<file path="config.mk">
export PLATFORM = asap7
export DESIGN_NAME = booth_r16_mult_ctrl
export DESIGN_NICKNAME = d
export VERILOG_FILES = /design/src/rtl/booth_r16_pkg.sv /design/src/rtl/booth_r16_digit_dec.sv /design/src/rtl/booth_r16_mult_ctrl.sv
export SDC_FILE = /design/constraint.sdc
export NUM_CORES = 1
export LEC_CHECK = 0
export ABC_CLOCK_PERIOD_IN_PS = 210
export BUFFER_PORTS_ARGS = -buffer_cell BUFx2_ASAP7_75t_R
export CORE_AREA = 0.5 0.5 4.6 4.8
export CORNER = TC
export CTS_CLUSTER_DIAMETER = 50
export DETAILED_ROUTE_END_ITERATION = 7
export DIE_AREA = 0 0 5.1 5.3
export PLACE_DENSITY = 0.82
export SETUP_SLACK_MARGIN = 15.0
export SYNTH_ARGS = -nofsm -noshare
export SYNTH_HDL_FRONTEND = slang
export SYNTH_SLANG_ARGS = --single-unit
</file>
<file path="constraint.sdc">
# times in ps, capacitances in fF
create_clock -name clk -period 210 [get_ports clk]
set_input_delay 21 -clock clk [delete_from_list [all_inputs] [get_ports clk]]
set_output_delay 21 -clock clk [all_outputs]
set_load 5 [all_outputs]
</file>
<file path="src/rtl/booth_r16_pkg.sv">
// Shared types and the radix-16 Booth digit decode for the multiplier controller.
package booth_r16_pkg;

    typedef enum logic [1:0] {
        IDLE = 2'd0,
        ITER = 2'd1,
        DONE = 2'd2
    } state_t;

    typedef struct packed {
        logic       neg;
        logic [3:0] mag;
    } digit_t;

    // Window is {b[i+3:i], b[i-1]}; signed digit range is -8..+8.
    function automatic digit_t booth_dec(input logic [4:0] w);
        logic signed [5:0] v;
        digit_t            d;
        v = $signed({3'b000, w[3:1]})
          + $signed({5'b00000, w[0]})
          - (w[4] ? 6'sd8 : 6'sd0);
        d.neg = v[5];
        d.mag = v[5] ? 4'(-v) : 4'(v);
        return d;
    endfunction

endpackage

</file>
<file path="src/rtl/booth_r16_digit_dec.sv">
// Combinational radix-16 Booth digit decoder.
module booth_r16_digit_dec
    import booth_r16_pkg::*;
(
    input  logic [4:0] win,
    output digit_t     dig
);

    assign dig = booth_dec(win);

endmodule

</file>
<file path="src/rtl/booth_r16_mult_ctrl.sv">
// Sequencer for a radix-16 Booth multiplier: one digit per cycle into an
// external shift register / accumulator datapath.
module booth_r16_mult_ctrl
    import booth_r16_pkg::*;
#(
    parameter  int WIDTH = 8,
    localparam int NDIG  = WIDTH / 4,
    localparam int IDXW  = $clog2(NDIG)
) (
    input  logic             clk,
    input  logic             rst_n,
    input  logic             in_valid,
    output logic             in_ready,
    input  logic [WIDTH-1:0] in_b,
    output logic [WIDTH-1:0] sr_din,
    output logic             sr_shift,
    input  logic [3:0]       sr_dout,
    input  logic             sr_last,
    output logic             acc_clr,
    output logic             pp_en,
    output logic [3:0]       pp_mag,
    output logic             pp_neg,
    output logic [IDXW-1:0]  pp_idx,
    input  logic             flush,
    output logic             out_valid,
    input  logic             out_ready
);

    state_t          state;
    logic [IDXW-1:0] cnt;
    digit_t          dig;
    logic            in_iter;
    logic            accept;
    logic            last_dig;

    booth_r16_digit_dec u_dec (
        .win ({sr_dout, sr_last}),
        .dig (dig)
    );

    assign in_iter  = (state == ITER);
    assign accept   = (state == IDLE) && in_valid && !flush;
    assign last_dig = (cnt == IDXW'(NDIG - 1));

    assign in_ready  = (state == IDLE);
    assign sr_shift  = in_iter;
    assign sr_din    = (state == IDLE) ? in_b : '0;
    assign acc_clr   = accept;
    assign pp_en     = in_iter && !flush;
    assign pp_mag    = in_iter ? dig.mag : 4'd0;
    assign pp_neg    = in_iter ? dig.neg : 1'b0;
    assign pp_idx    = in_iter ? cnt : '0;
    assign out_valid = (state == DONE) && !flush;

    // Counter holds on the final digit so it never wraps inside a multiply.
    always_ff @(posedge clk or negedge rst_n) begin
        if (!rst_n) begin
            state <= IDLE;
            cnt   <= '0;
        end else if (flush) begin
            state <= IDLE;
            cnt   <= '0;
        end else begin
            unique case (state)
                IDLE: begin
                    cnt <= '0;
                    if (accept) state <= ITER;
                end
                ITER: begin
                    if (last_dig) state <= DONE;
                    else          cnt   <= cnt + 1'b1;
                end
                DONE: begin
                    if (out_ready) state <= IDLE;
                end
                default: begin
                    state <= IDLE;
                    cnt   <= '0;
                end
            endcase
        end
    end

endmodule

</file>
==> impl_metrics.tcl, run 1 <==
set metrics [dict create \
    multi_input_area_um2 3.94 \
    routed_wl_um 153 \
    rsz0062_at_grt "yes" \
    yosysWarnings 1 \
    drive_above_1_share_pct 72.8 \
    synth_seq_area_share_pct 20.6 \
    yosysUniqueCellTypes 20 \
    cts_root_buf "BUFx2" \
    cts_made_buffers 3 \
    critical_path_arrival_ps 199 \
    critPathCaptureType "output port" \
    clk_latency_ps 34 \
    final-seq-area_um2 1.14 \
    avgSynthCellArea_um2 0.112 \
    path_max_fanout 4 \
    dpl.hpwl_um 109 \
    worstSetupPathType "flip-flop to output port" \
    die_w_um 5.10 \
    synthAdderAreaFrac_pct 2.38 \
    synthSimpleGateAreaFrac_pct 46.8 \
    peakVddDrop_mv 2.63 \
    antenna_left 0 \
    nets 122 \
    slowest_stage "DFFASRHQNx1" \
    r2r_slack_ps 21 \
    die_area_um2 27.0 \
    setup_violations 14 \
    drv_cap 0 \
    max_clock_freq_mhz 4540 \
    min_period_ps 220 \
    hold_path_class "input port to async pin" \
    violations "negative setup slack" \
    crit_family "flip-flops" \
    mostFrequentLayoutCell "BUFx2" \
    grt_overflow 0 \
    ys_seq_elements 3 \
    start_kind "flip-flop" \
    cts_tree "built" \
    tns_ps -43.3 \
    critical_path.cell_chain "INVx2, NAND2x2, INVx3, AND3x2, BUFx6f" \
    fill_cells 106 \
    total_leakage_power_nw 12.5 \
    grt_pass1_vias 700 \
    area_delta_synth_final_pct 110 \
    crit_required_ps 189 \
    start_util_pct 33.6 \
    hold_violations 0 \
    drcViolationCount 0 \
    tightest_slew_ps 44.8 \
    antenna_cells 0 \
    stdcell_area_um2 11.6 \
    fin_hold_ws_ps 8.01 \
    synth_comb_area_leader "simple AND/OR/NAND/NOR gates" \
    vias 638 \
    fp.dieH_um 5.30 \
    synth_compound_area_share_pct 12.2 \
    crit_buf_inv 3 \
    final_cell_mix "24 x BUFx2, 16 x BUFx3, 13 x AND3x1, 13 x BUFx6f, 4 x OA21x2" \
    power_density_nw_per_um2 9650 \
    dr.pass1.iters 3 \
    htreeDepth 1 \
    first_iter_violations 1 \
    status "finished with violations" \
    grt_pass1_wl_um 260 \
    period_share_pct 105 \
    drt-m2-wl_um 44 \
    synth_xor_area_share_pct 8.73 \
    cts_buffer_depth 2 \
    clkTransAtPathRegs_ps 10 \
    portBuffers 36 \
    timing.final.ws_setup_ps -10.3 \
    routed-wl-m3_um 85 \
    syn_area_um2 5.51 \
    wl_m4_um 17 \
    cts_num_sinks 3 \
    maxSlewViolCount 0 \
    io_pins 37 \
    synth_cells 49 \
    grt.total_usage_pct 8.02 \
    slew_headroom_pct 86.0 \
    max_stage_delay_ps 66 \
    final.setup_skew_ps 1.69 \
    post_drt_wl_per_cell_um 1.15 \
    place_area_um2 9.19 \
    via_per_inst 4.80 \
    rows 15 \
    core_area_um2 16.4 \
    grt_max_degree 10 \
    gp_congestion 0.503 \
]
[cell usage after synthesis (all sizes together)]
cell,count,area share [%]
AND2,4,7.4
AND3,14,22
AND4,1,2.1
AO21,3,4.8
BUF,2,2.9
DFFASRHQN,3,21
INV,6,5.6
MAJ,1,2.4
NAND2,2,4.2
NOR2,4,8.5
OA21,4,7.4
OR5,1,2.4
TIEHI,1,0.79
XOR2,3,8.7
[final timing paths]
path                           from       end  cells past startpoint
max                        state[0]    pp_neg                      5
min                           rst_n       cnt                      3
min reg2reg                state[1]  state[0]                      2
max reg2reg                state[1]       cnt                      7
min in group clk              flush       cnt                      3
max in group asynchronous     rst_n  state[0]                      3
[state kept, by name, indices dropped and copies added, names as in the netlist]
signal	flops
cnt	1
state	2
[routing by layer]
metal | share of wire, % | vias up | track usage, %
M7 | 0 | - | 0
M6 | 0 | 0 | 0
M5 | 3.9 | 0 | 3.33
M4 | 11 | 14 | 3.36
M3 | 56 | 41 | 17.6
M2 | 29 | 314 | 14.3
M1 | - | 269 | -
[report_power, final]
part           internal [mW]  switching (mW)  total [mW]  leakage (nW)
Combinational         0.0372          0.0332      0.0704          11.8
Sequential            0.0121         0.00105      0.0132         0.454
Clock                 0.0190         0.00917      0.0281         0.273
[kinds of logic after synthesis]
group                      Yosys count
AOI/OAI and AO/OA                    7
xor gates and xnor gates             3
adders and majority gates            1
buffers and inverters                8
DFF                                  3
other                                1
and+or+nand+nor                     26
[worst reg2reg max path: cells and delay by family, from the launching register on]
family                 cells  stage delay [ps]
AO/OA/AOI/OAI              1               26
AND/OR/NAND/NOR            2               21
buffers and inverters      4               67
flip-flops                 1               59
[area by class of cell]
type,instances,share of cell area [%]
sequential,3,9.82
multi-input combinational,37,34.0
inverter,6,2.90
timing repair buffer,50,42.1
tap,30,7.56
tie,3,1.13
clock buffer,4,2.52
[stage by stage]
stage | utilization [%] | worst slack (ps) | std cells | power [mW]
2_1_floorplan | - | 18.4 | 51 | 0.0502
3_3_place_gp | 56.0 | 17.7 | 117 | 0.0674
3_5_place_dp | 56.0 | 17.1 | 117 | 0.0679
4_1_cts | 69.4 | -11.0 | 132 | 0.111
5_1_grt | 70.6 | -17.1 | 133 | 0.116
6_report | 70.6 | -10.3 | 133 | 0.112
[what timing repair did]
action | 4_1_cts | 5_1_grt
pin swaps | 3 | 1
hold buffers | 3 | 0
setup endpoints to repair | 17 | 19
hold endpoints to repair | 4 | 0
setup buffers | 8 | 1
resized for setup | 38 | 2
(Power assumes the default switching activity.)
==> run 2: changes to the inputs <==
Settings changed: PLACE_DENSITY 0.82 to 0.83, SYNTH_HIERARCHICAL set to 1, SYNTH_MINIMUM_KEEP_SIZE set to 0.
==> run 2 against run 1 <==
  * The flow still finishes with violations (negative setup slack)
  * Largest cell class unchanged
  * Global-route usage fell by 0.45 points
  * Final area fell by 4.5%
  * Synthesized cell count rose by 4.1%
  * Highest routed layer unchanged
  * Die area did not move
==> impl_metrics.tcl, run 2 <==
set metrics [dict create \
    status "finished with violations" \
    violations "negative setup slack" \
    slew_headroom_pct 82.4 \
    synth_seq_area_share_pct 20.4 \
    total_leakage_power_nw 11.0 \
    regMostFlops "state" \
    place_area_um2 9.07 \
    tns_ps -72.2 \
    slowest_stage "DFFASRHQNx1" \
    path_depth 4 \
    period_share_pct 106 \
    dr.pass1.iters 2 \
    reg2reg_depth 5 \
    worstSetupPathType "flip-flop to output port" \
    place_inst 119 \
    crit_required_ps 189 \
    crit_family "flip-flops" \
    dpl.hpwl_um 118 \
    hold_violations 0 \
    io_pins 37 \
    final.setup_skew_ps 1.20 \
    first_iter_violations 3 \
    grt_pass1_wl_um 251 \
    crit_buf_inv 3 \
    fin_hold_ws_ps 11.1 \
    rows 15 \
    wl_m4_um 27 \
    synth_top_area_share_pct 26.7 \
    htreeDepth 1 \
    routed_wl_um 173 \
    area_delta_synth_final_pct 98.4 \
    path_max_fanout 4 \
    stdcell_area_um2 11.1 \
    finalPower_uw 105 \
    rsz0062_at_grt "yes" \
    synth_ff_type "DFFASRHQNx1" \
    dp_slack_ps 24.0 \
    yosysWarnings 33 \
    critPathMostFrequentCell "BUFx3" \
    gp_congestion 0.479 \
    cts_num_sinks 3 \
    reg_top3 "state (2), cnt (1)" \
    cts_tree "built" \
    synth_common_cells "17 x AND3x1, 4 x INVx1, 3 x DFFASRHQNx1, 3 x OR3x1" \
    grt_max_degree 9 \
    ys_async_sr_fraction_pct 100 \
    cts_root_buf "BUFx2" \
    die_w_um 5.10 \
    max_clock_freq_mhz 4510 \
    synth_area_leaders "AND3x1 27%, DFFASRHQNx1 20%, XOR2x2 5.8%, OR3x1 4.7%, AOI21x1 4.2%" \
    peakVddDrop_mv 3.11 \
    timing.final.ws_setup_ps -11.7 \
    tightest_slew_ps 56.2 \
    grt_pass1_vias 669 \
    largest_register_ffs 2 \
    core_area_um2 16.4 \
    r2r_slack_ps -4 \
    start_kind "flip-flop" \
    power_density_nw_per_um2 9520 \
    nets 125 \
    grt.total_usage_pct 7.57 \
    hold_path_class "input port to async pin" \
    instances_no_fill 136 \
    start_util_pct 34.0 \
    cts_made_buffers 3 \
    antenna_cells 0 \
    r2r_end "state[1]" \
    syn_area_um2 5.57 \
    critPathCaptureType "output port" \
    clkTransAtPathRegs_ps 10 \
    yosysUniqueCellTypes 21 \
    maxSlewViolCount 0 \
    grt_overflow 0 \
    critical_path.cell_chain "BUFx3, OR3x1, INVx1, BUFx3" \
    drv_cap 0 \
    final_cell_mix "25 x BUFx2, 25 x BUFx3, 17 x AND3x1, 5 x BUFx6f, 4 x INVx1" \
    min_period_ps 222 \
    cts_buffer_depth 2 \
    portBuffers 36 \
    ys_seq_elements 3 \
    max_stage_delay_ps 69 \
    routed-wl-m3_um 91 \
    yosys.area.top_type "AND3x1" \
    avgSynthCellArea_um2 0.109 \
    via_per_inst 5.07 \
    post_drt_wl_per_cell_um 1.27 \
    die_area_um2 27.0 \
    yosysMostFrequentCell "AND3x1" \
    clk_latency_ps 34 \
    final_util_pct 67.4 \
    fp.dieH_um 5.30 \
    drive_above_1_share_pct 64.2 \
    drcViolationCount 0 \
    synth_cells 51 \
    r2r-start "state[1]" \
    vias 690 \
    critical_path_arrival_ps 201 \
    setup_violations 15 \
    drt-m2-wl_um 46 \
    antenna_left 0 \
]
run 2: changes by cell type in the layout (fill, tap and decap cells not counted), moves of 2 or more:
cell     delta
AND2x4      -2
AND3x1      +4
AOI21x1     +2
BUFx3       +9
BUFx6f      -8
NOR2x2      -2
OA21x2      -2
OR3x1       +3
run 2: timing repair:
action	4_1_cts	5_1_grt
endpoints found under the hold margin	3	1
resized for setup	21	8
hold buffers	2	1
endpoints found under the setup margin	17	20
cloned	2	0
pin swaps	7	5
setup buffers	6	3
run 2: area by class of cell:
cell class              instances  area [µm²]
clock buffers                   4       0.292
fillers                        92        5.35
inverters                       6       0.321
multi-input cells              38        3.81
flip-flops and latches          3        1.14
well taps                      30       0.875
tie cells                       3       0.131
repair buffers                 51        4.45
repair inverters                1      0.0437
run 2: where the power goes:
part / switching, mW / leakage (nW) / internal [mW]
registers: 0.00111 / 0.454 / 0.0121
clock network: 0.00856 / 0.273 / 0.0190
logic: 0.0321 / 10.3 / 0.0323
run 2: logic make-up (layout without fill, tap and decap cells):
kind of cell	Yosys count	count (layout)	synth area share, %
DFF	3	3	20.4
buffers and inverters	9	62	11.5
AOI/OAI and AO/OA	7	7	12.8
adders and majority gates	1	1	2.36
xor gates and xnor gates	3	3	8.90
and+or+nand+nor	27	27	43.2
other	1	3	0.785
run 2: per-layer routing:
metal  share of wire [%]  GRT usage, %  vias up
M1                     -             -      280
M2                    27          13.8      340
M3                    53          16.5       55
M4                    16          2.65       15
M5                   4.6          3.49        0
M6                     0             0        0
M7                     0             0        -
run 2: worst min-delay path, cell delays in order:
cell and delay, ps:
BUFx2 14, BUFx2 16, BUFx2 21
run 2: how the worst max path moves through the flow:
stage | startpoint | to | slack, ps
2_1_floorplan | state[0] | pp_idx | 26
3_3_place_gp | sr_last | pp_mag[2] | 26
3_5_place_dp | state[0] | pp_mag[0] | 24
4_1_cts | state[0] | pp_idx | -8
5_1_grt | state[0] | pp_mag[2] | -18
6_report | state[0] | pp_idx | -12
==> run 3: changes to the inputs <==
Settings changed: PLACE_DENSITY 0.83 to 0.71.
==> run 3 against run 2 <==
  * Clock-buffer cell count stayed put
  * Critical endpoint unchanged
  * Sequential share of layout area grew 0.51 points
  * Die area unchanged
  * The flow still finishes with violations (negative setup slack)
  * Clock power is essentially flat
  * Worst hold slack worse by 2.1 ps
  * Flip-flop and latch count unchanged
==> impl_metrics.tcl, run 3 (synthesis results as in run 2) <==
set metrics [dict create \
    status "finished with violations" \
    violations "negative setup slack" \
    io_pins 37 \
    path_max_fanout 3 \
    place_inst 119 \
    maxSlewViolCount 0 \
    final.setup_skew_ps 1.41 \
    routed_wl_um 142 \
    final_cell_mix "24 x BUFx2, 23 x BUFx3, 17 x AND3x1, 4 x INVx1, 4 x BUFx6f" \
    area_delta_synth_final_pct 89.0 \
    final_util_pct 64.2 \
    reg_top3 "state (2), cnt (1)" \
    largest_register_ffs 2 \
    vias 653 \
    regMostFlops "state" \
    portBuffers 36 \
    antenna_cells 0 \
    instances_no_fill 131 \
    cts_root_buf "BUFx2" \
    fp.dieH_um 5.30 \
    mostFrequentLayoutCell "BUFx2" \
    drv_cap 0 \
    reg2reg_depth 5 \
    cts_num_sinks 3 \
    htreeDepth 1 \
    tightest_slew_ps 48.8 \
    period_share_pct 102 \
    grt_max_degree 11 \
    clk_latency_ps 34 \
    gp_congestion 0.532 \
    via_per_inst 4.98 \
    cts_buffer_depth 2 \
    die_w_um 5.10 \
    first_iter_violations 0 \
    rsz0062_at_grt "yes" \
    routed-wl-m3_um 57 \
    grt_pass1_vias 616 \
    cts_made_buffers 3 \
    clkTransAtPathRegs_ps 9 \
    dp_slack_ps 18.9 \
    setup_violations 7 \
    drive_above_1_share_pct 61.4 \
    start_kind "flip-flop" \
    cts_tree "built" \
    antenna_left 0 \
    power_density_nw_per_um2 9590 \
    min_period_ps 215 \
    die_area_um2 27.0 \
    core_area_um2 16.4 \
    timing.final.ws_setup_ps -4.90 \
    peakVddDrop_mv 2.41 \
    hold_path_class "input port to async pin" \
    worstSetupPathType "flip-flop to output port" \
    dr.pass1.iters 1 \
    grt_overflow 0 \
    hold_violations 0 \
    wl_m4_um 25 \
    dpl.hpwl_um 107 \
    critical_path_arrival_ps 194 \
    drt-m2-wl_um 47 \
    drcViolationCount 0 \
    crit_required_ps 189 \
    critPathCaptureType "output port" \
    start_util_pct 34.0 \
    max_clock_freq_mhz 4650 \
    post_drt_wl_per_cell_um 1.08 \
    total_leakage_power_nw 10.1 \
    finalPower_uw 101 \
    slew_headroom_pct 84.8 \
    grt.total_usage_pct 7.10 \
    grt_pass1_wl_um 230 \
    rows 15 \
    nets 120 \
]
==> run 3: cell types whose count changed in the layout (fill, tap and decap cells not counted), sizes merged <==
cell / change
BUF: -4
INV: -1
==> run 3: repair_timing <==
item	in CTS	in global routing
endpoints found under the setup margin	19	19
pin swaps	3	2
hold endpoints to repair	5	0
hold buffers	3	0
setup buffers	4	1
resized for setup	21	2
==> run 3: worst paths after layout <==
| kind | startpoint | end | slack [ps] |
|---|---|---|---|
| max | state[0] | pp_idx | -5 |
| min | rst_n | cnt | 9 |
| max reg2reg | state[0] | state[1] | 16 |
| min reg2reg | cnt | cnt | 74 |
| max in group asynchronous | rst_n | state[1] | 186 |
| min in group clk | out_ready | state[1] | 14 |
==> run 3: per-layer routing <==
layer	track usage, %	up-vias	part of all wire (%)
M7	0	-	0
M6	0	0	0
M5	5.99	0	7.7
M4	3.19	13	18
M3	11.8	52	40
M2	14.7	318	33
M1	-	270	-
==> run 3: worst max-delay path, cell delays in order (launching register included) <==
cell	delay (ps)
DFFASRHQNx1	66
BUFx6f	26
OR3x1	33
INVx1	11
BUFx3	23
==> run 3: report_power, final <==
group,total [mW],switching [mW],internal (mW)
sequential,0.0131,0.000949,0.0121
combinational,0.0606,0.0305,0.0301
clock,0.0273,0.00832,0.0189
total,0.101,0.0398,0.0611
==> run 3: cell type report <==
class	instances	area, µm²
fill	114	5.88
timing repair buffer	47	4.05
multi-input combinational	38	3.75
sequential	3	1.14
tap	30	0.875
clock buffer	4	0.292
inverter	6	0.292
tie	3	0.131
==> run 3: stage by stage <==
| step | setup TNS, ps | hold WS, ps | cell area (µm²) |
|---|---|---|---|
| 2_1_floorplan | 0 | -0.163 | 5.66 |
| 3_3_place_gp | 0 | 14.7 | 9.07 |
| 3_5_place_dp | 0 | 14.8 | 9.07 |
| 4_1_cts | -14.7 | 8.08 | 10.4 |
| 5_1_grt | -80.5 | 9.12 | 10.5 |
| 6_report | -11.7 | 9.07 | 10.5 |
